The PDK used here is ASAP7 with modified .lib files: the timing, capacitance and power values were changed, while the .lef, .gds and wire RC files are unchanged. All results below are for the modified .lib, and differ from what the original PDK gives.

**src/rtl/wb_write_port_if.sv**
```systemverilog
// Write-back port bundle: two result sources (ALU, memory) with valid/ready
// handshakes, plus the register-file write channel driven by the port.
interface wb_write_port_if;
    logic        alu_valid;
    logic [3:0]  alu_dest;
    logic [31:0] alu_value;
    logic        alu_ready;
    logic        mem_valid;
    logic [3:0]  mem_dest;
    logic [31:0] mem_value;
    logic        mem_ready;
    logic        WB_WB_EN;
    logic [3:0]  WB_Dest;
    logic [31:0] WB_Value;

    // Surrounding pipeline: offers results, watches ready and the write channel.
    modport master (
        output alu_valid, alu_dest, alu_value,
        output mem_valid, mem_dest, mem_value,
        input  alu_ready, mem_ready,
        input  WB_WB_EN, WB_Dest, WB_Value
    );

    // Write port: accepts results and drives the register-file write.
    modport slave (
        input  alu_valid, alu_dest, alu_value,
        input  mem_valid, mem_dest, mem_value,
        output alu_ready, mem_ready,
        output WB_WB_EN, WB_Dest, WB_Value
    );
endinterface

```
**src/rtl/wb_write_port.sv**
```systemverilog
// Write-back port: a small circular FIFO merging ALU and memory results into a
// single register-file write per cycle. Memory has fixed priority; results
// aimed at index 15 are accepted but dropped and flagged in a sticky error.
module wb_write_port #(
    parameter int DEPTH = 4,
    parameter int CNT_W = 3
) (
    input  logic             clk,
    input  logic             rst,
    wb_write_port_if.slave   bus,
    output logic [14:0]      pending_mask,
    output logic [CNT_W-1:0] count,
    output logic             full,
    output logic             empty,
    output logic             drop_err
);
    localparam int PTR_W = CNT_W - 1;

    logic [3:0]       dest_q  [DEPTH];
    logic [31:0]      value_q [DEPTH];
    logic [PTR_W-1:0] head;
    logic [PTR_W-1:0] tail;
    logic [CNT_W-1:0] cnt;
    logic             drop_q;

    logic             mem_fire;
    logic             alu_fire;
    logic             acc_fire;
    logic [3:0]       acc_dest;
    logic [31:0]      acc_value;
    logic             push;
    logic             pop;
    logic [PTR_W-1:0] offs [DEPTH];

    assign full  = (cnt == CNT_W'(DEPTH));
    assign empty = (cnt == '0);
    assign count = cnt;
    assign drop_err = drop_q;

    // Ready comes from registered occupancy only; a pending pop does not
    // open a slot in the same cycle.
    assign bus.mem_ready = !full;
    assign bus.alu_ready = !full && !bus.mem_valid;

    assign mem_fire  = bus.mem_valid && bus.mem_ready;
    assign alu_fire  = bus.alu_valid && bus.alu_ready;
    assign acc_fire  = mem_fire || alu_fire;
    assign acc_dest  = mem_fire ? bus.mem_dest  : bus.alu_dest;
    assign acc_value = mem_fire ? bus.mem_value : bus.alu_value;
    assign push      = acc_fire && (acc_dest != 4'd15);
    assign pop       = !empty;

    // Head entry is presented whenever the queue is non-empty; zeros otherwise
    // so stale storage never leaks onto the write channel.
    assign bus.WB_WB_EN = !empty;
    assign bus.WB_Dest  = empty ? '0 : dest_q[head];
    assign bus.WB_Value = empty ? '0 : value_q[head];

    // Pointers, occupancy and the sticky drop flag.
    // NOTE: sequential state uses non-blocking assignments so every register
    // samples pre-edge values regardless of statement order.
    always_ff @(posedge clk or negedge rst) begin
        if (!rst) begin
            head   <= '0;
            tail   <= '0;
            cnt    <= '0;
            drop_q <= 1'b0;
        end else begin
            if (push) tail <= tail + PTR_W'(1);
            if (pop)  head <= head + PTR_W'(1);
            case ({push, pop})
                2'b10:   cnt <= cnt + CNT_W'(1);
                2'b01:   cnt <= cnt - CNT_W'(1);
                default: cnt <= cnt;
            endcase
            if (acc_fire && (acc_dest == 4'd15)) drop_q <= 1'b1;
        end
    end

    // Entry storage write at the tail.
    // NOTE: the storage array is deliberately not reset; entries are only
    // visible through head/count, which are reset, so stale data is masked.
    always_ff @(posedge clk) begin
        if (push) begin
            dest_q[tail]  <= acc_dest;
            value_q[tail] <= acc_value;
        end
    end

    // Distance of each slot from the head, used to decide slot validity.
    for (genvar i = 0; i < DEPTH; i++) begin : g_offs
        assign offs[i] = PTR_W'(i) - head;
    end

    // Hazard mask: OR of one-hot dest over the currently valid entries.
    // NOTE: always_comb assigns its output a default first so no path can
    // leave it unassigned and infer a latch.
    always_comb begin
        pending_mask = '0;
        for (int i = 0; i < DEPTH; i++) begin
            for (int j = 0; j < 15; j++) begin
                if (({1'b0, offs[i]} < cnt) && (dest_q[i] == 4'(j)))
                    pending_mask[j] = 1'b1;
            end
        end
    end
endmodule
```
**src/flat_wrapper.sv**
```systemverilog
// flat-port wrapper written by rule: the top's interface ports become plain ports
module wb_write_port_flat 
#(
    parameter int DEPTH = 4,
    parameter int CNT_W = 3
)
  (clk, rst, pending_mask, count, full, empty, drop_err, bus_alu_valid, bus_alu_dest, bus_alu_value, bus_mem_valid, bus_mem_dest, bus_mem_value, bus_alu_ready, bus_mem_ready, bus_WB_WB_EN, bus_WB_Dest, bus_WB_Value);
  wb_write_port_if bus_i ();
  input  logic clk;
  input  logic rst;
  output logic [14:0] pending_mask;
  output logic [CNT_W-1:0] count;
  output logic full;
  output logic empty;
  output logic drop_err;
  input wire logic [$bits(bus_i.alu_valid)-1:0] bus_alu_valid;
  input wire logic [$bits(bus_i.alu_dest)-1:0] bus_alu_dest;
  input wire logic [$bits(bus_i.alu_value)-1:0] bus_alu_value;
  input wire logic [$bits(bus_i.mem_valid)-1:0] bus_mem_valid;
  input wire logic [$bits(bus_i.mem_dest)-1:0] bus_mem_dest;
  input wire logic [$bits(bus_i.mem_value)-1:0] bus_mem_value;
  output wire logic [$bits(bus_i.alu_ready)-1:0] bus_alu_ready;
  output wire logic [$bits(bus_i.mem_ready)-1:0] bus_mem_ready;
  output wire logic [$bits(bus_i.WB_WB_EN)-1:0] bus_WB_WB_EN;
  output wire logic [$bits(bus_i.WB_Dest)-1:0] bus_WB_Dest;
  output wire logic [$bits(bus_i.WB_Value)-1:0] bus_WB_Value;
  assign bus_i.alu_valid = bus_alu_valid;
  assign bus_i.alu_dest = bus_alu_dest;
  assign bus_i.alu_value = bus_alu_value;
  assign bus_i.mem_valid = bus_mem_valid;
  assign bus_i.mem_dest = bus_mem_dest;
  assign bus_i.mem_value = bus_mem_value;
  assign bus_alu_ready = bus_i.alu_ready;
  assign bus_mem_ready = bus_i.mem_ready;
  assign bus_WB_WB_EN = bus_i.WB_WB_EN;
  assign bus_WB_Dest = bus_i.WB_Dest;
  assign bus_WB_Value = bus_i.WB_Value;
  wb_write_port #(.DEPTH(DEPTH), .CNT_W(CNT_W)) u_core (.clk(clk), .rst(rst), .bus(bus_i), .pending_mask(pending_mask), .count(count), .full(full), .empty(empty), .drop_err(drop_err));
endmodule
```
**config.mk**
```make
export PLATFORM = asap7
export DESIGN_NAME = wb_write_port_flat
export DESIGN_NICKNAME = d
export VERILOG_FILES = /design/src/rtl/wb_write_port_if.sv /design/src/rtl/wb_write_port.sv /design/src/flat_wrapper.sv
export SDC_FILE = /design/constraint.sdc
export NUM_CORES = 1
export LEC_CHECK = 0
export ABC_AREA = 1
export BC_NLDM_LIB_FILES = /design/modified/asap7sc7p5t_AO_RVT_FF_nldm_211120.lib /design/modified/asap7sc7p5t_INVBUF_RVT_FF_nldm_220122.lib /design/modified/asap7sc7p5t_OA_RVT_FF_nldm_211120.lib /design/modified/asap7sc7p5t_SIMPLE_RVT_FF_nldm_211120.lib /design/modified/asap7sc7p5t_SEQ_RVT_FF_nldm_220123.lib
export BUFFER_PORTS_ARGS = -buffer_cell BUFx2_ASAP7_75t_R
export CORE_ASPECT_RATIO = 1.75
export CORE_MARGIN = 1
export CORE_UTILIZATION = 35
export CORNER = BC
export DETAILED_ROUTE_END_ITERATION = 10
export PLACE_DENSITY = 0.6
export SYNTH_ARGS = -nofsm -noshare
export SYNTH_HDL_FRONTEND = slang
export SYNTH_SLANG_ARGS = --single-unit
```
**constraint.sdc**
```tcl
# times in ps, capacitances in fF
create_clock -name clk -period 275 [get_ports clk]
set_input_delay 13.75 -clock clk [delete_from_list [all_inputs] [get_ports clk]]
set_output_delay 13.75 -clock clk [all_outputs]
set_load 0.5 [all_outputs]
```
**asap7_excerpts/config.mk**
```make
# From asap7/config.mk (excerpt)
# A value set with ?= is a default, which the design's own settings replace.
export DONT_USE_CELLS          = *x1p*_ASAP7* *xp*_ASAP7*
export DONT_USE_CELLS          += SDF* ICG*
export MIN_ROUTING_LAYER       ?= M2
export MIN_CLK_ROUTING_LAYER   ?= M4
export MAX_ROUTING_LAYER       ?= M7
```
**asap7_excerpts/tech.lef**
```lef
# From asap7/lef/asap7_tech_1x_201209.lef (excerpt)
LAYER M1
  TYPE ROUTING ;
  DIRECTION VERTICAL ;
  PITCH 0.036 ;
  WIDTH 0.018 ;
END M1
LAYER M2
  TYPE ROUTING ;
  DIRECTION HORIZONTAL ;
  WIDTH 0.018 ;
  PITCH 0.045 0.036 ;
END M2
LAYER M3
  TYPE ROUTING ;
  DIRECTION VERTICAL ;
  PITCH 0.036 ;
  WIDTH 0.018 ;
END M3
LAYER M4
  TYPE ROUTING ;
  DIRECTION HORIZONTAL ;
  PITCH 0.048 ;
  WIDTH 0.024 ;
END M4
LAYER M5
  TYPE ROUTING ;
  DIRECTION VERTICAL ;
  PITCH 0.048 ;
  WIDTH 0.024 ;
END M5
LAYER M6
  TYPE ROUTING ;
  DIRECTION HORIZONTAL ;
  PITCH 0.064 ;
  WIDTH 0.032 ;
END M6
LAYER M7
  TYPE ROUTING ;
  DIRECTION VERTICAL ;
  PITCH 0.064 ;
  WIDTH 0.032 ;
  TYPE ROUTING ;
  DIRECTION VERTICAL ;
END M7
# From asap7/lef/asap7sc7p5t_28_R_1x_220121a.lef (excerpt)
SITE asap7sc7p5t
  CLASS CORE ;
  SIZE 0.054 BY 0.270 ;
END asap7sc7p5t
```
**asap7_excerpts/setRC.tcl**
```tcl
# From asap7/setRC.tcl (excerpt)
# kohm/um and fF/um, for estimates until the routed wires are extracted.
set_layer_rc -layer M2 -resistance 4.62311E-02 -capacitance 1.84542E-01
set_layer_rc -layer M3 -resistance 3.63251E-02 -capacitance 1.53955E-01
set_layer_rc -layer M4 -resistance 2.03083E-02 -capacitance 1.89434E-01
set_layer_rc -layer M5 -resistance 1.93005E-02 -capacitance 1.71593E-01
set_layer_rc -layer M6 -resistance 1.18619E-02 -capacitance 1.76146E-01
set_layer_rc -layer M7 -resistance 1.25311E-02 -capacitance 1.47030E-01
set_wire_rc -signal -resistance 3.23151E-02 -capacitance 1.73323E-01
set_wire_rc -clock -resistance 5.13971E-02 -capacitance 1.44549E-01
```
**asap7_excerpts/modified/cells.lib**
```liberty
/* modified .lib: these are not the original PDK's values */
/* An excerpt, not the whole library; the values are the modified ones that the flow read. Cells:
   for some kinds of gate, the type with the most instances after synthesis of the first run. It
   also covers part of the worst setup path after synthesis of the first run. Delay tables are given
   for some arcs of that path, cut to the rows and columns near its slews and loads. The other
   tables are samples, cut to their first index points. Units and nominal conditions, the same in
   each file, are given once. Everything else is left out. */
/* /design/modified/asap7sc7p5t_AO_RVT_FF_nldm_211120.lib (modified) */
library (asap7sc7p5t_AO_RVT_FF_nldm_211120) {
  delay_model : table_lookup;
  capacitive_load_unit (1,ff);
  leakage_power_unit : "1pW";
  time_unit : "1ps";
  voltage_unit : "1V";
  input_threshold_pct_fall : 50;
  input_threshold_pct_rise : 50;
  nom_voltage : 0.77;
  output_threshold_pct_fall : 50;
  output_threshold_pct_rise : 50;
  slew_lower_threshold_pct_fall : 10;
  slew_lower_threshold_pct_rise : 10;
  slew_upper_threshold_pct_fall : 90;
  slew_upper_threshold_pct_rise : 90;
  lu_table_template (delay_template_7x7_x1) {
    variable_1 : input_net_transition;
    variable_2 : total_output_net_capacitance;
  }
  cell (AO22x1_ASAP7_75t_R) {
    area : 0.13122;
    leakage_power () {
      value : 102.066;
    }
    pin (Y) {
      direction : output;
      function : "(A1 * A2) + (B1 * B2)";
      timing () {
        related_pin : "A1";
        timing_sense : positive_unate;
        timing_type : combinational;
        cell_rise (delay_template_7x7_x1) {
          index_1 ("5, 10, 20");
          index_2 ("0.72, 1.44");
          values ( \
            "16.5779, 19.2289", \
            "17.6051, 20.2526", \
            "19.546, 22.2059" \
          );
        }
      }
    }
    pin (A1) {
      direction : input;
      capacitance : 0.556262;
      rise_capacitance : 0.556262;
      fall_capacitance : 0.555949;
    }
    pin (A2) {
      direction : input;
      capacitance : 0.604465;
      rise_capacitance : 0.597044;
      fall_capacitance : 0.604465;
    }
    pin (B1) {
      direction : input;
      capacitance : 0.588911;
      rise_capacitance : 0.588911;
      fall_capacitance : 0.581954;
    }
    pin (B2) {
      direction : input;
      capacitance : 0.624613;
      rise_capacitance : 0.624613;
      fall_capacitance : 0.62384;
    }
  }
}
/* /design/modified/asap7sc7p5t_INVBUF_RVT_FF_nldm_220122.lib (modified) */
library (asap7sc7p5t_INVBUF_RVT_FF_nldm_211120) {
  lu_table_template (delay_template_7x7_x1) {
    variable_1 : input_net_transition;
    variable_2 : total_output_net_capacitance;
  }
  power_lut_template (power_template_7x7_x1) {
    variable_1 : input_transition_time;
    variable_2 : total_output_net_capacitance;
  }
  cell (BUFx2_ASAP7_75t_R) {
    area : 0.0729;
    leakage_power () {
      value : 100.895;
    }
    pin (Y) {
      direction : output;
      function : "A";
      timing () {
        related_pin : "A";
        timing_sense : positive_unate;
        timing_type : combinational;
        cell_rise (delay_template_7x7_x1) {
          index_1 ("20, 40, 80");
          index_2 ("5.76, 11.52, 23.04");
          values ( \
            "24.1982, 32.1884, 47.9078", \
            "28.1094, 36.1759, 51.9021", \
            "33.2733, 41.28, 57.102" \
          );
        }
      }
    }
    pin (A) {
      direction : input;
      capacitance : 0.738614;
      rise_capacitance : 0.738614;
      fall_capacitance : 0.738184;
    }
  }
  cell (INVx1_ASAP7_75t_R) {
    area : 0.04374;
    leakage_power () {
      value : 30.9854;
    }
    pin (Y) {
      direction : output;
      function : "!A";
      internal_power () {
        related_pin : "A";
        rise_power (power_template_7x7_x1) {
          index_1 ("5, 10, 20");
          index_2 ("0.72, 1.44, 2.88");
          values ( \
            "0.170164, 0.175253, 0.179429", \
            "0.163839, 0.166902, 0.170002", \
            "0.166048, 0.167245, 0.168244" \
          );
        }
      }
    }
    pin (A) {
      direction : input;
      capacitance : 0.690553;
      rise_capacitance : 0.690515;
      fall_capacitance : 0.690553;
    }
  }
  cell (INVx3_ASAP7_75t_R) {
    area : 0.0729;
    pin (Y) {
      direction : output;
      function : "!A";
      timing () {
        related_pin : "A";
        timing_sense : negative_unate;
        timing_type : combinational;
        cell_rise (delay_template_7x7_x1) {
          index_1 ("10, 20, 40");
          index_2 ("2.88, 5.76, 11.52");
          values ( \
            "4.92586, 6.76828, 10.304", \
            "6.44009, 8.85693, 12.6058", \
            "8.60948, 11.8617, 16.7853" \
          );
        }
      }
    }
    pin (A) {
      direction : input;
      capacitance : 1.97904;
      rise_capacitance : 1.97826;
      fall_capacitance : 1.97904;
    }
  }
}
/* /design/modified/asap7sc7p5t_OA_RVT_FF_nldm_211120.lib (modified) */
library (asap7sc7p5t_OA_RVT_FF_nldm_211120) {
  lu_table_template (delay_template_7x7_x1) {
    variable_1 : input_net_transition;
    variable_2 : total_output_net_capacitance;
  }
  cell (OA21x2_ASAP7_75t_R) {
    area : 0.10206;
    leakage_power () {
      value : 143.256;
    }
    pin (Y) {
      direction : output;
      function : "(A1 * B) + (A2 * B)";
      timing () {
        related_pin : "A1";
        timing_sense : positive_unate;
        timing_type : combinational;
        cell_rise (delay_template_7x7_x1) {
          index_1 ("5, 10, 20");
          index_2 ("1.44, 2.88, 5.76");
          values ( \
            "14.3599, 16.6833, 20.6631", \
            "15.7017, 18.0256, 22.0023", \
            "18.2743, 20.5743, 24.5429" \
          );
        }
      }
    }
    pin (A1) {
      direction : input;
      capacitance : 0.847149;
      rise_capacitance : 0.835864;
      fall_capacitance : 0.847149;
    }
    pin (A2) {
      direction : input;
      capacitance : 0.888431;
      rise_capacitance : 0.888431;
      fall_capacitance : 0.888337;
    }
    pin (B) {
      direction : input;
      capacitance : 0.87176;
      rise_capacitance : 0.87176;
      fall_capacitance : 0.862075;
    }
  }
}
/* /design/modified/asap7sc7p5t_SIMPLE_RVT_FF_nldm_211120.lib (modified) */
library (asap7sc7p5t_SIMPLE_RVT_FF_nldm_250407) {
  lu_table_template (delay_template_7x7) {
    variable_1 : input_net_transition;
    variable_2 : total_output_net_capacitance;
  }
  power_lut_template (power_template_7x7) {
    variable_1 : input_transition_time;
    variable_2 : total_output_net_capacitance;
  }
  cell (AND2x2_ASAP7_75t_R) {
    area : 0.08748;
    cell_leakage_power : 64.8865;
    leakage_power () {
      value : 64.8865;
    }
    pin (Y) {
      direction : output;
      function : "(A * B)";
    }
    pin (A) {
      direction : input;
      capacitance : 0.684288;
      rise_capacitance : 0.684288;
      fall_capacitance : 0.670626;
    }
    pin (B) {
      direction : input;
      capacitance : 0.698183;
      rise_capacitance : 0.697128;
      fall_capacitance : 0.698183;
    }
  }
  cell (AND2x4_ASAP7_75t_R) {
    area : 0.1458;
    pin (Y) {
      direction : output;
      function : "(A * B)";
      timing () {
        related_pin : "A";
        timing_sense : positive_unate;
        timing_type : combinational;
        cell_fall (delay_template_7x7) {
          index_1 ("5, 10, 20");
          index_2 ("5.76, 11.52");
          values ( \
            "12.2122, 15.0367", \
            "13.4695, 16.2955", \
            "15.9126, 18.7415" \
          );
        }
      }
    }
    pin (A) {
      direction : input;
      capacitance : 1.36523;
      rise_capacitance : 1.36523;
      fall_capacitance : 1.33787;
    }
    pin (B) {
      direction : input;
      capacitance : 1.31563;
      rise_capacitance : 1.3133;
      fall_capacitance : 1.31563;
    }
  }
  cell (NAND2x1_ASAP7_75t_R) {
    area : 0.08748;
    cell_leakage_power : 63.5298;
    leakage_power () {
      value : 63.5298;
    }
    pin (Y) {
      direction : output;
      function : "(!A) + (!B)";
      timing () {
        related_pin : "A";
        timing_sense : negative_unate;
        timing_type : combinational;
        cell_rise (delay_template_7x7) {
          index_1 ("5, 10");
          index_2 ("0.72, 1.44, 2.88");
          values ( \
            "7.83249, 9.85477, 13.7858", \
            "9.48792, 11.5223, 15.4801" \
          );
        }
      }
    }
    pin (A) {
      direction : input;
      capacitance : 1.14372;
      rise_capacitance : 1.14372;
      fall_capacitance : 1.10803;
    }
    pin (B) {
      direction : input;
      capacitance : 1.14538;
      rise_capacitance : 1.14368;
      fall_capacitance : 1.14538;
    }
  }
  cell (NOR2x1_ASAP7_75t_R) {
    area : 0.08748;
    cell_leakage_power : 62.3871;
    leakage_power () {
      value : 62.3871;
    }
    pin (Y) {
      direction : output;
      function : "(!A * !B)";
      timing () {
        related_pin : "B";
        timing_sense : negative_unate;
        timing_type : combinational;
        cell_rise (delay_template_7x7) {
          index_1 ("5, 10");
          index_2 ("0.72, 1.44, 2.88");
          values ( \
            "4.18113, 5.55477, 8.20407", \
            "5.14552, 6.60107, 9.27199" \
          );
        }
      }
      internal_power () {
        related_pin : "B";
        rise_power (power_template_7x7) {
          index_1 ("5, 10, 20");
          index_2 ("0.72, 1.44");
          values ( \
            "0.501188, 0.512771", \
            "0.488311, 0.497916", \
            "0.486035, 0.490909" \
          );
        }
      }
    }
    pin (A) {
      direction : input;
      capacitance : 1.27464;
      rise_capacitance : 1.23172;
      fall_capacitance : 1.27464;
    }
    pin (B) {
      direction : input;
      capacitance : 1.2919;
      rise_capacitance : 1.2919;
      fall_capacitance : 1.28961;
    }
  }
  cell (NOR2x2_ASAP7_75t_R) {
    area : 0.1458;
    pin (Y) {
      direction : output;
      function : "(!A * !B)";
      timing () {
        related_pin : "B";
        timing_sense : negative_unate;
        timing_type : combinational;
        cell_rise (delay_template_7x7) {
          index_1 ("10, 20, 40, 80");
          index_2 ("2.88, 5.76, 11.52, 23.04");
          values ( \
            "6.70566, 9.38287, 14.634, 25.041", \
            "8.42667, 11.578, 16.856, 27.2824", \
            "10.6728, 14.798, 21.2188, 31.8067", \
            "13.6534, 19.0529, 27.5054, 40.4804" \
          );
        }
      }
    }
    pin (A) {
      direction : input;
      capacitance : 2.46672;
      rise_capacitance : 2.38537;
      fall_capacitance : 2.46672;
    }
    pin (B) {
      direction : input;
      capacitance : 2.6051;
      rise_capacitance : 2.6051;
      fall_capacitance : 2.60016;
    }
  }
  cell (NOR3x1_ASAP7_75t_R) {
    area : 0.16038;
    pin (Y) {
      direction : output;
      function : "(!A * !B * !C)";
      timing () {
        related_pin : "A";
        timing_sense : negative_unate;
        timing_type : combinational;
        cell_rise (delay_template_7x7) {
          index_1 ("10, 20");
          index_2 ("2.88, 5.76, 11.52, 23.04");
          values ( \
            "9.66406, 14.9815, 25.5034, 46.412", \
            "11.6917, 17.0262, 27.5479, 48.4879" \
          );
        }
      }
    }
    pin (A) {
      direction : input;
      capacitance : 1.67922;
      rise_capacitance : 1.67922;
      fall_capacitance : 1.67371;
    }
    pin (B) {
      direction : input;
      capacitance : 1.63389;
      rise_capacitance : 1.57625;
      fall_capacitance : 1.63389;
    }
    pin (C) {
      direction : input;
      capacitance : 1.58792;
      rise_capacitance : 1.52401;
      fall_capacitance : 1.58792;
    }
  }
  cell (OR2x2_ASAP7_75t_R) {
    area : 0.08748;
    cell_leakage_power : 91.8471;
    leakage_power () {
      value : 91.8471;
    }
    pin (Y) {
      direction : output;
      function : "(A) + (B)";
      timing () {
        related_pin : "A";
        timing_sense : positive_unate;
        timing_type : combinational;
        cell_rise (delay_template_7x7) {
          index_1 ("5, 10");
          index_2 ("1.44, 2.88, 5.76");
          values ( \
            "14.5694, 16.9718, 21.2069", \
            "16.1613, 18.5575, 22.8005" \
          );
        }
      }
    }
    pin (A) {
      direction : input;
      capacitance : 0.752096;
      rise_capacitance : 0.735579;
      fall_capacitance : 0.752096;
    }
    pin (B) {
      direction : input;
      capacitance : 0.749375;
      rise_capacitance : 0.749375;
      fall_capacitance : 0.748627;
    }
  }
  cell (TIEHIx1_ASAP7_75t_R) {
    area : 0.04374;
    cell_leakage_power : 0.934034;
    leakage_power () {
      value : 0.934034;
    }
    pin (H) {
      direction : output;
      function : "1";
    }
  }
  cell (XOR2x2_ASAP7_75t_R) {
    area : 0.16038;
    cell_leakage_power : 157.72;
    leakage_power () {
      value : 157.72;
    }
    pin (Y) {
      direction : output;
      function : "(A * !B) + (!A * B)";
      timing () {
        related_pin : "A";
        timing_sense : non_unate;
        timing_type : combinational;
        cell_rise (delay_template_7x7) {
          index_1 ("5, 10");
          index_2 ("1.44, 2.88, 5.76");
          values ( \
            "14.0825, 15.6586, 18.3416", \
            "14.9771, 16.5557, 19.2381" \
          );
        }
      }
    }
    pin (A) {
      direction : input;
      capacitance : 1.35432;
      rise_capacitance : 1.24946;
      fall_capacitance : 1.35432;
    }
    pin (B) {
      direction : input;
      capacitance : 1.47117;
      rise_capacitance : 1.47117;
      fall_capacitance : 1.46227;
    }
  }
}
/* /design/modified/asap7sc7p5t_SEQ_RVT_FF_nldm_220123.lib (modified) */
library (asap7sc7p5t_SEQ_RVT_FF_nldm_220123) {
  lu_table_template (delay_template_7x7) {
    variable_1 : input_net_transition;
    variable_2 : total_output_net_capacitance;
  }
  power_lut_template (passive_power_template_7x1) {
    variable_1 : input_transition_time;
  }
  cell (DFFASRHQNx1_ASAP7_75t_R) {
    area : 0.37908;
    pin (QN) {
      direction : output;
      function : "IQN";
      timing () {
        related_pin : "CLK";
        timing_sense : non_unate;
        timing_type : rising_edge;
        cell_fall (delay_template_7x7) {
          index_1 ("5, 10");
          index_2 ("2.88, 5.76");
          values ( \
            "34.5999, 41.7285", \
            "35.7379, 42.8644" \
          );
        }
      }
    }
    pin (CLK) {
      direction : input;
      capacitance : 0.548436;
      rise_capacitance : 0.548436;
      fall_capacitance : 0.548224;
    }
    pin (D) {
      direction : input;
      capacitance : 0.679538;
      rise_capacitance : 0.679538;
      fall_capacitance : 0.676357;
    }
    pin (RESETN) {
      direction : input;
      capacitance : 0.875171;
      rise_capacitance : 0.875171;
      fall_capacitance : 0.87233;
    }
    pin (SETN) {
      direction : input;
      capacitance : 1.26926;
      rise_capacitance : 1.2667;
      fall_capacitance : 1.26926;
    }
    ff (IQN,IQNN) {
      clear : "!SETN";
      clocked_on : "CLK";
      next_state : "!D";
      preset : "!RESETN";
    }
  }
  cell (DFFHQNx1_ASAP7_75t_R) {
    area : 0.2916;
    leakage_power () {
      value : 106.996;
    }
    pin (QN) {
      direction : output;
      function : "IQN";
    }
    pin (CLK) {
      direction : input;
      capacitance : 0.568991;
      rise_capacitance : 0.564019;
      fall_capacitance : 0.568991;
      internal_power () {
        when : "(!D * !QN)";
        fall_power (passive_power_template_7x1) {
          index_1 ("5, 10, 20");
          values ( \
            "0.883225, 0.876096, 0.86975" \
          );
        }
      }
    }
    pin (D) {
      direction : input;
      capacitance : 0.677272;
      rise_capacitance : 0.677272;
      fall_capacitance : 0.674989;
    }
    ff (IQN,IQNN) {
      clocked_on : "CLK";
      next_state : "!D";
    }
  }
}
```
# results with the modified .lib
; ---- Word-level counts from Yosys, hierarchy flattened
; Memory sizes are Yosys's and may differ from the RTL's.
; Cells that the tools add are included.
[word_totals]
ff_bits = 8
mem_bits_rw = 144
in_bits = 76
output_inout_bits = 60
word_cells = 221
mem_count = 2
[mem_list]
columns = memory, depth, width, read_ports, rd_ports_with_merged_regs, wr, line_no
row1 = u_core.value_q, 4, 32, 1, 0, 1, wb_write_port.sv:20  ; logic [31:0] value_q [DEPTH];
row2 = u_core.dest_q, 4, 4, 5, 0, 1, wb_write_port.sv:19  ; logic [3:0] dest_q [DEPTH];
[op_classes]
n_addsub = 8
magnitude_cmp = 4
eq_ne = 61
mux = 67
n_reduce_logical = 75
[op_table]
columns = cell, n
row1 = 4-bit == test (second input constant), 29
row2 = 1-bit logical AND, 65
row3 = 4-bit by 3-bit == test with 1-bit output (second input constant), 16
row4 = 32-bit 2-to-1 mux, 2
row5 = 1-bit 2-to-1 mux, 62
row6 = 4-bit by 2-bit == test with 1-bit output (second input constant), 8
row7 = 4-bit by 1-bit == test with 1-bit output (second input constant), 4
row8 = 4-bit logical NOT, 4
row9 = 2-bit by 3-bit < comparator with 1-bit output, 4
row10 = 4-bit 2-to-1 mux, 2
row11 = 3-bit case mux with 2 select lines, 1
row12 = 2-bit by 1-bit adder with 2-bit output (second input constant), 2
row13 = 4-bit inequality test (second input constant), 1
row14 = 1-bit by 2-bit subtractor with 2-bit output (first input constant), 2
row15 = 2-bit subtractor (first input constant), 2
row16 = 3-bit by 1-bit adder with 3-bit output (second input constant), 1
row17 = 3-bit == test (second input constant), 1
row18 = 1-bit logical NOT, 3
row19 = 3-bit logical NOT, 1
row20 = 3-bit by 1-bit subtractor with 3-bit output (second input constant), 1
row21 = 2-bit by 1-bit == test with 1-bit output (second input constant), 1
row22 = 2-bit == test (second input constant), 1
row23 = 2-bit nonzero test, 1
row24 = 1-bit logical OR, 1

; ---- Depth between registers and ports, before layout
; Gate-level depths: netlist of the first run.
[logic_depth]
word_depth = 8
ltp_mapped = 12
mapped_depth_nobuf = 11

; ---- Worst setup path before layout of the first run
; Ideal clock, no wire load.
[synth_path]
kind = flip-flop to flip-flop
startpoint = register u_core.cnt[1], in the netlist u_core.count[1]
endpoint = memory u_core.value_q[1][10]
setup_time_ps = 11.2
arrival_ps = 209.1
required_time_ps = 263.8
setup_slack_ps = 54.7
stages_incl_launch_ff = 13
n_path_buf = 2
synth_period_minus_slack_ps = 220.3
path_cell_list = DFFASRHQNx1 > INVx3 > NOR3x2 > NOR2x2 > BUFx6f > NOR2x1 > NOR2x1 > NOR2x1 > AND2x4 > NOR3x1 > BUFx2 > NOR2x1 > NOR2x1
[synth_between]
elab_chain_cells = 8
word_cells_on_any_way = 12
classes_between = eq/ne: 2 / mux: 4 / reduce/logical: 6
[synth_lines]
columns = element, line_no
row1 = "start, declared", wb_write_port.sv:23  ; logic [CNT_W-1:0] cnt;
row2 = "start signal, assigned", wb_write_port.sv:72  ; 2'b10: cnt <= cnt + CNT_W'(1);
row3 = "start signal, assigned", wb_write_port.sv:73  ; 2'b01: cnt <= cnt - CNT_W'(1);
row4 = "start signal, assigned", wb_write_port.sv:74  ; default: cnt <= cnt;
row5 = 3-bit == test (*), wb_write_port.sv:35  ; assign full = (cnt == CNT_W'(DEPTH));
row6 = 1-bit logical NOT (*), "wb_write_port.sv:42, wb_write_port.sv:43"
row7 = 1-bit logical AND (on tied branches), "wb_write_port.sv:45, wb_write_port.sv:43"
row8 = 4-bit 2-to-1 mux or 1-bit logical AND (tied branches), "wb_write_port.sv:48, wb_write_port.sv:46"
row9 = 4-bit inequality test or 1-bit logical OR (tied branches), "wb_write_port.sv:50, wb_write_port.sv:47"
row10 = 1-bit logical AND, wb_write_port.sv:50  ; assign push = acc_fire && (acc_dest != 4'd15);
row11 = 1-bit 2-to-1 mux, wb_write_port.sv:84  ; if (push) begin
row12 = 1-bit 2-to-1 mux (implied by the code), wb_write_port.sv:86  ; value_q[tail] <= acc_value;
row13 = "end, declared", wb_write_port.sv:20
; Mark *: on every way between the ends. The rest lies on a longest branch, timed or not.

; ---- Worst setup path after layout of the first run
[layout_path]
startpoint = register u_core.head[0]
endpoint = output port bus_WB_Value[20]
[layout_between]
elab_chain_cells = 2
[layout_lines]
columns = element, line_no
row1 = "start, declared", wb_write_port.sv:21  ; logic [PTR_W-1:0] head;
row2 = "start signal, assigned", wb_write_port.sv:70  ; if (pop) head <= head + PTR_W'(1);
row3 = memory 4 x 32 bit, -
row4 = 32-bit 2-to-1 mux, wb_write_port.sv:57  ; assign bus.WB_Value = empty ? '0 : value_q[head];
row5 = "end, declared", flat_wrapper.sv:26  ; output wire logic [$bits(bus_i.WB_Value)-1:0] bus_WB_Value;
; No other way between the ends.

; ---- Cells and area after synthesis of the first run, for the excerpt's cell types
[synth_cells_by_type]
columns = cell_type, n, area_um2
row1 = NOR2x1, 339, 29.656
row2 = NOR3x1, 203, 32.557
row3 = INVx1, 183, 8.004
row4 = DFFHQNx1, 144, 41.990
row5 = NAND2x1, 61, 5.336
row6 = BUFx2, 54, 3.937
row7 = OA21x2, 39, 3.980
row8 = AND2x2, 39, 3.412
row9 = AO22x1, 36, 4.724
row10 = DFFASRHQNx1, 8, 3.033
row11 = NOR2x2, 4, 0.583
row12 = XOR2x2, 3, 0.481
row13 = INVx3, 2, 0.146
row14 = AND2x4, 1, 0.146
row15 = OR2x2, 1, 0.087
row16 = TIEHIx1, 1, 0.044
row17 = other types (14), 130, 13.822
row18 = total, 1248, 151.938

; ---- Cell delays on the worst setup path before layout of the first run
; Ideal clock, no wire load.
[synth_path_start]
kind = flip-flop to flip-flop
launch_clk_at_ps = 0.0
[synth_path_arcs]
columns = cell_type, arc, edges, in_slew_ps, output_load_fF, cell_delay_ps
row1 = DFFASRHQNx1, CLK to QN, rise to fall, 0.0, 5.31, 39.5
row2 = INVx3, A to Y, fall to rise, 28.4, 8.15, 11.9
row3 = NOR3x2, B to Y, rise to fall, 15.3, 7.60, 13.5
row4 = NOR2x2, B to Y, fall to rise, 22.7, 7.72, 13.9
row5 = BUFx6f, A to Y, rise to rise, 20.0, 9.44, 19.4
row6 = NOR2x1, B to Y, rise to fall, 13.5, 1.29, 6.6
row7 = NOR2x1, B to Y, fall to rise, 7.5, 1.23, 5.7
row8 = NOR2x1, A to Y, rise to fall, 7.9, 1.34, 6.6
row9 = AND2x4, A to Y, fall to fall, 7.9, 8.80, 14.4
row10 = NOR3x1, A to Y, fall to rise, 10.5, 10.27, 23.3
row11 = BUFx2, A to Y, rise to rise, 45.6, 12.92, 38.8
row12 = NOR2x1, B to Y, rise to fall, 42.8, 1.27, 9.8
row13 = NOR2x1, A to Y, fall to rise, 11.3, 0.68, 5.7
[synth_path_end]
arrival_ps = 209.1
required_time_ps = 263.8
setup_slack_ps = 54.7

# results with the modified .lib
==> impl_metrics.tcl, run 1 <==
set metrics [dict create \
    outcome "finished clean" \
    io_pins 136 \
    hold_path_class "primary input to flop" \
    p_comb_share_pct 53.2 \
    clock_path_buffers 2 \
    crit_type "flop to output pin" \
    nFillCells 2181 \
    core-area_um2 429 \
    ys_warn_count 1 \
    finalMaxSlewViolations 0 \
    fmax_ghz 3.71 \
    synthArstFlopShare_pct 5.26 \
    htreeDepth 4 \
    avgRoutedWirePerCell_um 2.10 \
    clockPowerShare_pct 18.0 \
    ys_seq_area_share_pct 29.6 \
    synth_area_per_cell_um2 0.122 \
    p_per_area_nw_per_um2 42000 \
    drc 0 \
    num_antenna_cells 0 \
    syn2layout_area_growth_pct 21.2 \
    routabilityCongestion 0.560 \
    hpwl_um 2430 \
    die_h_um 29.6 \
    hold_viol 0 \
    core.rowCount 101 \
    grtUsageTotal_pct 8.49 \
    cp_data_required_time_ps 261 \
    cts_sinks 152 \
    overflow 0 \
    seqPwrFrac_pct 28.8 \
    via_per_inst 6.27 \
    fin_util_pct 43.0 \
    finalCritPeriodShare_pct 98.1 \
    num-nets-final 1604 \
    rsz0062_at_grt "yes" \
    slew_headroom_pct 47.9 \
    peakVddDrop_mv 17.0 \
    layout-drive-gt1-share_pct 32.4 \
    start_util_pct 35.5 \
    ys_ff_latch 152 \
    vias 10900 \
    synth_cells 1248 \
    ff2ff_setup_slack_ps 14 \
    numCtsBuffers 17 \
    first_pass_iters 3 \
    synth-main-ff-cell "DFFHQNx1" \
    cap_viol_max_count 0 \
    reg2reg_from "u_core.count[1]" \
    dieWidth_um 17.7 \
    worstPathArrival_ps 256 \
    cts-root-buf "BUFx8" \
    portBuffers 135 \
    min_from "bus_mem_value[2]" \
    stdcell_count 1743 \
    placedCellCount 1552 \
    crit_start "u_core.head[0]" \
    cp_max_fo 44 \
    clk_latency_ps 67 \
    fin_skew_ps 5.01 \
    synth_area_um2 152 \
    critPathLaunchType "flop" \
    p_switching_mw 3.05 \
    routed_wl_um 3660 \
    period_minus_slack_ps 270 \
    worstMarginPinSlew_ps 167 \
    crit_path_end_kind "output pin" \
    final-setup-viol-count 0 \
    sw_frac_of_total_pct 39.4 \
    regArea_um2 45.0 \
    grt_max_degree 45 \
    multiInputGateArea_um2 92.1 \
    drtIter0Drc 122 \
    leakage_nw 110 \
    ant_nets 0 \
    cts.reportedPaths.clkPinSlew_ps 11 \
    synth.distinct_cells 30 \
    dieArea_um2 525 \
    grt_pass1_wl_um 5600 \
    fin_hold_ws_ps 3.86 \
    p_int_mw 4.69 \
    first_global_vias 10400 \
    cts_tree "built" \
]
-- final cells by class --
| cell class | instances | share of cell area, % |
|---|---|---|
| Clock buffer | 22 | 3.20 |
| Clock inverter | 10 | 0.427 |
| Inverter | 188 | 4.53 |
| Multi-Input combinational cell | 830 | 50.0 |
| Sequential cell | 152 | 24.4 |
| Tap cell | 202 | 3.20 |
| Tie cell | 8 | 0.190 |
| Timing Repair Buffer | 331 | 14.0 |
-- kinds of logic after synthesis --
logic type | synth area share (%)
xor+xnor | 0.422
simple gates | 48.4
other cells | 0.0288
buf+inv | 9.84
flops | 29.6
compound gates | 11.6
-- critical path: stages (launching register included) --
cell and delay [ps]:
DFFASRHQNx1 48, BUFx5 46, NAND2x1 24, OA211x2 21, OA21x2 16, BUFx2 14
-- layer usage --
layer | vias to the layer above | routed length, µm | global-route usage, %
M6 | 0 | 0 | 0
M5 | 0 | 85 | 2.24
M1 | 4503 | - | -
M3 | 426 | 1950 | 19.0
M2 | 5936 | 1420 | 18.1
M7 | - | 0 | 0
M4 | 63 | 203 | 1.58
-- worst paths after layout --
| path | endpoint | cells past startpoint |
|---|---|---|
| setup reg to reg | u_core.value_q[0][17] | 11 |
| hold / removal | u_core.value_q[3][2] | 6 |
| setup / recovery | bus_WB_Value[20] | 5 |
| min in group asynchronous | u_core.count[1] | 6 |
| hold reg to reg | u_core.value_q[0][3] | 3 |
| max in group asynchronous | u_core.head[1] | 6 |
-- cell usage after synthesis, types with 2 or more instances --
cell | number | area, µm²
AND2x2 | 39 | 3.41
AND3x1 | 8 | 0.700
AND4x1 | 8 | 0.816
AO21x1 | 35 | 3.06
AO22x1 | 36 | 4.72
BUFx2 | 54 | 3.94
BUFx3 | 13 | 1.14
BUFx6f | 8 | 1.17
DFFASRHQNx1 | 8 | 3.03
DFFHQNx1 | 144 | 42.0
INVx1 | 183 | 8.00
INVx2 | 3 | 0.175
INVx3 | 2 | 0.146
NAND2x1 | 61 | 5.34
NOR2x1 | 339 | 29.7
NOR2x2 | 4 | 0.583
NOR3x1 | 203 | 32.6
OA211x2 | 38 | 4.43
OA21x2 | 39 | 3.98
OAI21x1 | 11 | 1.28
XOR2x2 | 3 | 0.481
-- per-stage QoR --
stage / worst slack [ps] / area [µm²] / power (mW) / TNS, ps
after floorplan: 54.7 / 152 / 5.49 / 0
after global placement: 31.7 / 166 / 6.23 / 0
after detailed placement: 31.2 / 166 / 6.24 / 0
after CTS: 1.64 / 184 / 7.75 / 0
after global routing: -0.844 / 184 / 8.00 / -1.76
final: 5.11 / 184 / 7.74 / 0
-- sequential cells by signal (all words and copies together), names as in the netlist --
| register | flops |
|---|---|
| u_core.count | 3 |
| u_core.drop_err | 1 |
| u_core.dest_q | 16 |
| u_core.head | 2 |
| u_core.tail | 2 |
| u_core.value_q | 128 |
-- repair_timing --
item | 4_1_cts | 5_1_grt
endpoints found under the hold margin | 155 | 0
setup buffers | 1 | 3
setup endpoints to repair | 22 | 30
hold buffers | 155 | 0
pin swaps | 0 | 1
resized for setup | 4 | 6
-- power groups by stage --
stage	registers [mW]	logic, mW	clock network (mW)
3_3_place_gp	2.26	3.97	0
5_1_grt	2.25	4.31	1.43
6_report	2.23	4.12	1.39
2_1_floorplan	2.23	3.25	0
3_5_place_dp	2.27	3.97	0
4_1_cts	2.23	4.12	1.41
-- cell usage in the layout, fill, tap and decap left out, types with 11 or more instances in the layout --
cell / netlist / final
NOR2x1: 339 / 338
BUFx2: 54 / 290
NOR3x1: 203 / 203
INVx1: 183 / 183
DFFHQNx1: 144 / 144
NAND2x1: 61 / 59
OA21x2: 39 / 39
AND2x2: 39 / 39
OA211x2: 38 / 38
AO22x1: 36 / 36
AO21x1: 35 / 35
BUFx3: 13 / 20
BUFx6f: 8 / 17
BUFx16f: 0 / 16
OAI21x1: 11 / 11
Power figures use the tool's default switching activity.
==> run 2: changes to the inputs <==
--- a/config.mk
+++ b/config.mk
@@ -7,13 +7,15 @@
 export LEC_CHECK = 0
 export ABC_AREA = 1
 export BC_NLDM_LIB_FILES = /design/modified/asap7sc7p5t_AO_RVT_FF_nldm_211120.lib /design/modified/asap7sc7p5t_INVBUF_RVT_FF_nldm_220122.lib /design/modified/asap7sc7p5t_OA_RVT_FF_nldm_211120.lib /design/modified/asap7sc7p5t_SIMPLE_RVT_FF_nldm_211120.lib /design/modified/asap7sc7p5t_SEQ_RVT_FF_nldm_220123.lib
-export BUFFER_PORTS_ARGS = -buffer_cell BUFx2_ASAP7_75t_R
+export CELL_PAD_IN_SITES_DETAIL_PLACEMENT = 1
+export CELL_PAD_IN_SITES_GLOBAL_PLACEMENT = 2
 export CORE_ASPECT_RATIO = 1.75
 export CORE_MARGIN = 1
 export CORE_UTILIZATION = 35
 export CORNER = BC
 export DETAILED_ROUTE_END_ITERATION = 10
-export PLACE_DENSITY = 0.6
+export DONT_BUFFER_PORTS = 1
+export PLACE_DENSITY = 0.78
 export SYNTH_ARGS = -nofsm -noshare
 export SYNTH_HDL_FRONTEND = slang
 export SYNTH_SLANG_ARGS = --single-unit
# results with the modified .lib
==> run 2 against run 1 <==
  * Utilization down 0.86 points
  * Combinational power down 5.6%
  * Final area down 2.0%
  * Register-to-register slack worse by 8 ps
  * Wire length up 6.5%
  * Critical path depth up 9
  * Clock power up 12%
  * Count of clock-buffer cells in the layout up 4
  * Global-route usage up 0.59 points
  * Largest power group unchanged
==> impl_metrics.tcl, run 2 (synthesis gave the netlist of run 1 again) <==
set metrics [dict create \
    routed_wl_um 3900 \
    worstPathArrival_ps 330 \
    num_antenna_cells 0 \
    design_area_um2 181 \
    fin_skew_ps 5.46 \
    io_pins 136 \
    p_comb_share_pct 50.7 \
    avgRoutedWirePerCell_um 2.32 \
    critPathLaunchType "flop" \
    cts.reportedPaths.clkPinSlew_ps 11 \
    period_minus_slack_ps 269 \
    cp_max_fo 19 \
    leakage_nw 108 \
    layout_commonest_cell "NOR2x1" \
    core.rowCount 101 \
    slew_headroom_pct 59.4 \
    layout-drive-gt1-share_pct 29.3 \
    htreeDepth 4 \
    grtUsageTotal_pct 9.08 \
    portBuffers 0 \
    rsz0062_at_grt "yes" \
    p_total_mw 7.67 \
    stdcell_count 1679 \
    timing.setup.tns_ps 0 \
    first_global_vias 11000 \
    fmax_ghz 3.71 \
    via_per_inst 6.40 \
    cts_tree "built" \
    dieWidth_um 17.7 \
    clock_path_buffers 2 \
    p_int_mw 4.66 \
    cp_data_required_time_ps 335 \
    hold_path_depth 6 \
    layout_common_cells "NOR2x1, BUFx2, NOR3x1, INVx1, DFFHQNx1" \
    worstMarginPinSlew_ps 130 \
    cap_viol_max_count 0 \
    finalMaxSlewViolations 0 \
    vias 10700 \
    cts_sinks 152 \
    syn2layout_area_growth_pct 18.8 \
    placedCellCount 1422 \
    overflow 0 \
    numCtsBuffers 17 \
    die_h_um 29.6 \
    hpwl_um 2650 \
    largest-register "u_core.value_q" \
    first_pass_iters 3 \
    clk_latency_ps 68 \
    crit_type "flop to flop" \
    fin_util_pct 42.1 \
    core-area_um2 429 \
    outcome "finished clean" \
    clockPowerShare_pct 20.2 \
    grt_max_degree 39 \
    crit_path_end_kind "flop" \
    grt_pass1_wl_um 5910 \
    finalCritPeriodShare_pct 97.9 \
    worst-r2r-cell-count 14 \
    hold_path_class "primary input to flop" \
    p_switching_mw 3.02 \
    drc 0 \
    start_util_pct 35.5 \
    sw_frac_of_total_pct 39.3 \
    p_per_area_nw_per_um2 42500 \
    place_area_um2 156 \
    final-setup-viol-count 0 \
    peakVddDrop_mv 12.7 \
    drtIter0Drc 87 \
    dieArea_um2 525 \
    ant_nets 0 \
    num-nets-final 1541 \
    hold_viol 0 \
    routabilityCongestion 0.527 \
    seqPwrFrac_pct 29.1 \
    largest_reg_flops 128 \
    cts-root-buf "BUFx8" \
]
==> run 2: final timing paths <==
check	endpoint	startpoint	slack, ps
max	u_core.value_q[0][8]	u_core.count[0]	6
min	u_core.value_q[3][3]	bus_alu_valid	6
max reg2reg	u_core.value_q[0][8]	u_core.count[0]	6
min reg2reg	u_core.value_q[0][21]	u_core.value_q[0][21]	33
max in group asynchronous	u_core.tail[0]	rst	245
min in group asynchronous	u_core.count[2]	rst	11
==> run 2: repair_timing <==
item                                    in CTS  in global routing
endpoints found under the setup margin       0                 26
hold buffers                               221                  0
endpoints found under the hold margin      157                  0
setup buffers                                0                  5
resized for setup                            0                  8
==> run 2: stage by stage <==
| step | hold slack, ps | worst slack [ps] |
|---|---|---|
| final | 5.94 | 5.68 |
| after floorplan | 1.24 | 54.7 |
| after global routing | 3.78 | -0.332 |
| after detailed placement | 1.59 | 31.7 |
| after CTS | 1.15 | 0.0692 |
| after global placement | 1.61 | 32.3 |
==> run 2: area by class of cell <==
class / instances / area, µm²
Tap cell: 202 / 5.89
Clock buffer: 26 / 7.03
Timing Repair Buffer: 268 / 21.5
Fill cell: 2769 / 248
Sequential cell: 152 / 45.0
Inverter: 188 / 8.34
Tie cell: 8 / 0.350
Multi-Input combinational cell: 830 / 92.0
Clock inverter: 5 / 0.321
==> run 2: layer usage <==
layer,global-route usage (%),up-vias,wire [µm]
M4,2.40,70,223
M1,-,4376,-
M2,16.8,5935,1360
M6,0,0,0
M5,2.16,0,90
M7,0,-,0
M3,22.1,358,2220
==> run 2: critical path, stage by stage, from the launching register on <==
cell and delay, ps:
DFFASRHQNx1 41, INVx3 11, NOR3x2 15, BUFx4f 25, NOR3x1 7, BUFx2 17
NOR2x2 6, NAND2x1 8, OAI21x1 11, BUFx6f 20, BUFx10 30, NOR3x1 9
BUFx2 16, NOR2x1 5, BUFx2 13
==> run 2: power by group through the flow <==
| stage | sequential (mW) | clock (mW) | combinational (mW) |
|---|---|---|---|
| floorplan | 2.23 | 0 | 3.25 |
| global placement | 2.26 | 0 | 3.64 |
| detailed placement | 2.27 | 0 | 3.67 |
| CTS | 2.24 | 1.56 | 3.92 |
| global route | 2.26 | 1.59 | 4.09 |
| finish | 2.23 | 1.55 | 3.89 |
==> run 3: changes to the inputs <==
--- a/config.mk
+++ b/config.mk
@@ -15,7 +15,7 @@
 export CORNER = BC
 export DETAILED_ROUTE_END_ITERATION = 10
 export DONT_BUFFER_PORTS = 1
-export PLACE_DENSITY = 0.78
+export PLACE_DENSITY_LB_ADDON = 0.1
 export SYNTH_ARGS = -nofsm -noshare
 export SYNTH_HDL_FRONTEND = slang
 export SYNTH_SLANG_ARGS = --single-unit
# results with the modified .lib
==> run 3 against run 2 <==
  * Global-route usage increased by 0.34 points
  * Worst hold slack got worse by 1.1 ps
  * Critical path depth unchanged
  * Sequential share of layout area fell by 0.56 points
  * Via count is 0.87% higher
  * Final cell count rose by 1.8%
  * Total power rose by 2.1%
  * Critical endpoint is now u_core.value_q[0][19]
==> impl_metrics.tcl, run 3 (synthesis gave the netlist of run 1 again) <==
set metrics [dict create \
    period_minus_slack_ps 269 \
    cp_max_fo 20 \
    htreeDepth 4 \
    layout_common_cells "NOR2x1, BUFx2, NOR3x1, INVx1, DFFHQNx1" \
    slew_headroom_pct 52.1 \
    num-nets-final 1571 \
    crit_path_frequent_cell "BUFx2" \
    worstPathArrival_ps 331 \
    fin_skew_ps 6.95 \
    cap_viol_max_count 0 \
    routabilityCongestion 0.523 \
    ant_nets 0 \
    p_per_area_nw_per_um2 42400 \
    core.rowCount 101 \
    hold_viol 0 \
    peakVddDrop_mv 13.8 \
    die_h_um 29.6 \
    cp_data_required_time_ps 336 \
    routed_wl_um 4090 \
    layout_commonest_cell "NOR2x1" \
    critPathLaunchType "flop" \
    hold_path_class "primary input to flop" \
    vias 10800 \
    leakage_nw 111 \
    clock_path_buffers 2 \
    cts_sinks 152 \
    place_area_um2 156 \
    avgRoutedWirePerCell_um 2.39 \
    crit_path_end_kind "flop" \
    dieWidth_um 17.7 \
    first_pass_iters 3 \
    ff2ff_setup_slack_ps 6 \
    timing.setup.tns_ps 0 \
    cp_slowest_cell "DFFASRHQNx1" \
    design_area_um2 185 \
    rsz0062_at_grt "yes" \
    syn2layout_area_growth_pct 21.5 \
    cpPeakStageDelay_ps 41 \
    clk_latency_ps 69 \
    io_pins 136 \
    num_antenna_cells 0 \
    portBuffers 0 \
    routed-wl-m4_um 211 \
    worstPathCellList "INVx3 -> NOR3x2 -> BUFx6f -> NOR3x1 -> BUFx2 -> NOR2x2 -> NAND2x1 -> OAI21x1 -> BUFx6f -> BUFx10 -> NOR3x1 -> BUFx2 -> NOR2x1 -> BUFx2" \
    final-setup-viol-count 0 \
    dieArea_um2 525 \
    cts_tree "built" \
    largest-register "u_core.value_q" \
    first_global_vias 11000 \
    numCtsBuffers 17 \
    m2Wirelength_um 1520 \
    grtUsageTotal_pct 9.42 \
    drc 0 \
    via_per_inst 6.33 \
    cts.reportedPaths.clkPinSlew_ps 13 \
    finalMaxSlewViolations 0 \
    largest_reg_flops 128 \
    crit_type "flop to flop" \
    overflow 0 \
    hpwl_um 2690 \
    cts-root-buf "BUFx8" \
    outcome "finished clean" \
    fmax_ghz 3.71 \
    worstMarginPinSlew_ps 153 \
    drtIter0Drc 83 \
    grt_max_degree 57 \
    layout-drive-gt1-share_pct 31.6 \
    nFillCells 2816 \
    finalCritPeriodShare_pct 98.0 \
    core-area_um2 429 \
    dr_wl_m3_um 2270 \
    grt_pass1_wl_um 6100 \
    start_util_pct 35.5 \
]
-- run 3: final timing paths --
| kind | startpoint | to | cells past startpoint |
|---|---|---|---|
| setup / recovery | u_core.count[1] | u_core.value_q[0][19] | 14 |
| hold / removal | bus_alu_valid | u_core.tail[0] | 5 |
| setup reg to reg | u_core.count[1] | u_core.value_q[0][19] | 14 |
| hold reg to reg | u_core.value_q[0][15] | u_core.value_q[0][15] | 3 |
| max in group asynchronous | rst | u_core.tail[1] | 6 |
| min in group asynchronous | rst | u_core.count[2] | 6 |
-- run 3: metrics by stage --
step	hold slack [ps]	power, mW	setup slack [ps]	utilization [%]	std cells
2_1_floorplan	1.24	5.49	54.7	-	1255
3_3_place_gp	2.11	5.92	27.6	36.5	1418
3_5_place_dp	2.18	5.93	25.0	36.5	1418
4_1_cts	0.666	7.79	3.62	42.5	1696
5_1_grt	3.38	8.11	-2.33	43.1	1710
6_report	4.81	7.83	5.50	43.1	1710
-- run 3: routing by layer --
metal,track usage (%),vias up,part of all wire (%)
M7,0,-,0
M6,0,0,0
M5,2.04,0,2.1
M4,2.36,61,5.2
M3,22.3,310,55
M2,18.4,6024,37
M1,-,4437,-
-- run 3: repair_timing --
action / 4_1_cts / 5_1_grt
gates resized for setup: 0 / 25
hold buffers: 244 / 1
setup endpoints to repair: 4 / 47
pin swaps: 1 / 15
cloned: 0 / 2
hold endpoints to repair: 157 / 1
setup buffers: 2 / 11
-- run 3: area by class of cell --
type	count	area [µm²]	area share (%)
repair buffers	298	24.5	13.3
multi-input cells	830	92.7	50.2
clock buffers	23	6.53	3.54
inverters	188	8.33	4.51
tie cells	8	0.350	0.190
clock inverters	9	1.34	0.726
well taps	202	5.89	3.19
flip-flops and latches	152	45.0	24.4
-- run 3: power by group --
part           total [mW]  switching [mW]  internal (mW)
registers            2.24           0.267           1.98
logic                4.04            2.36           1.68
clock network        1.55           0.471           1.08
-- run 3: worst max-delay path, delay by kind of cell, from the launching register on --
kind | cells | cell delay [ps]
buffers and inverters | 7 | 127
DFF | 1 | 41
AOI/OAI and AO/OA | 1 | 21
and+or+nand+nor | 6 | 49
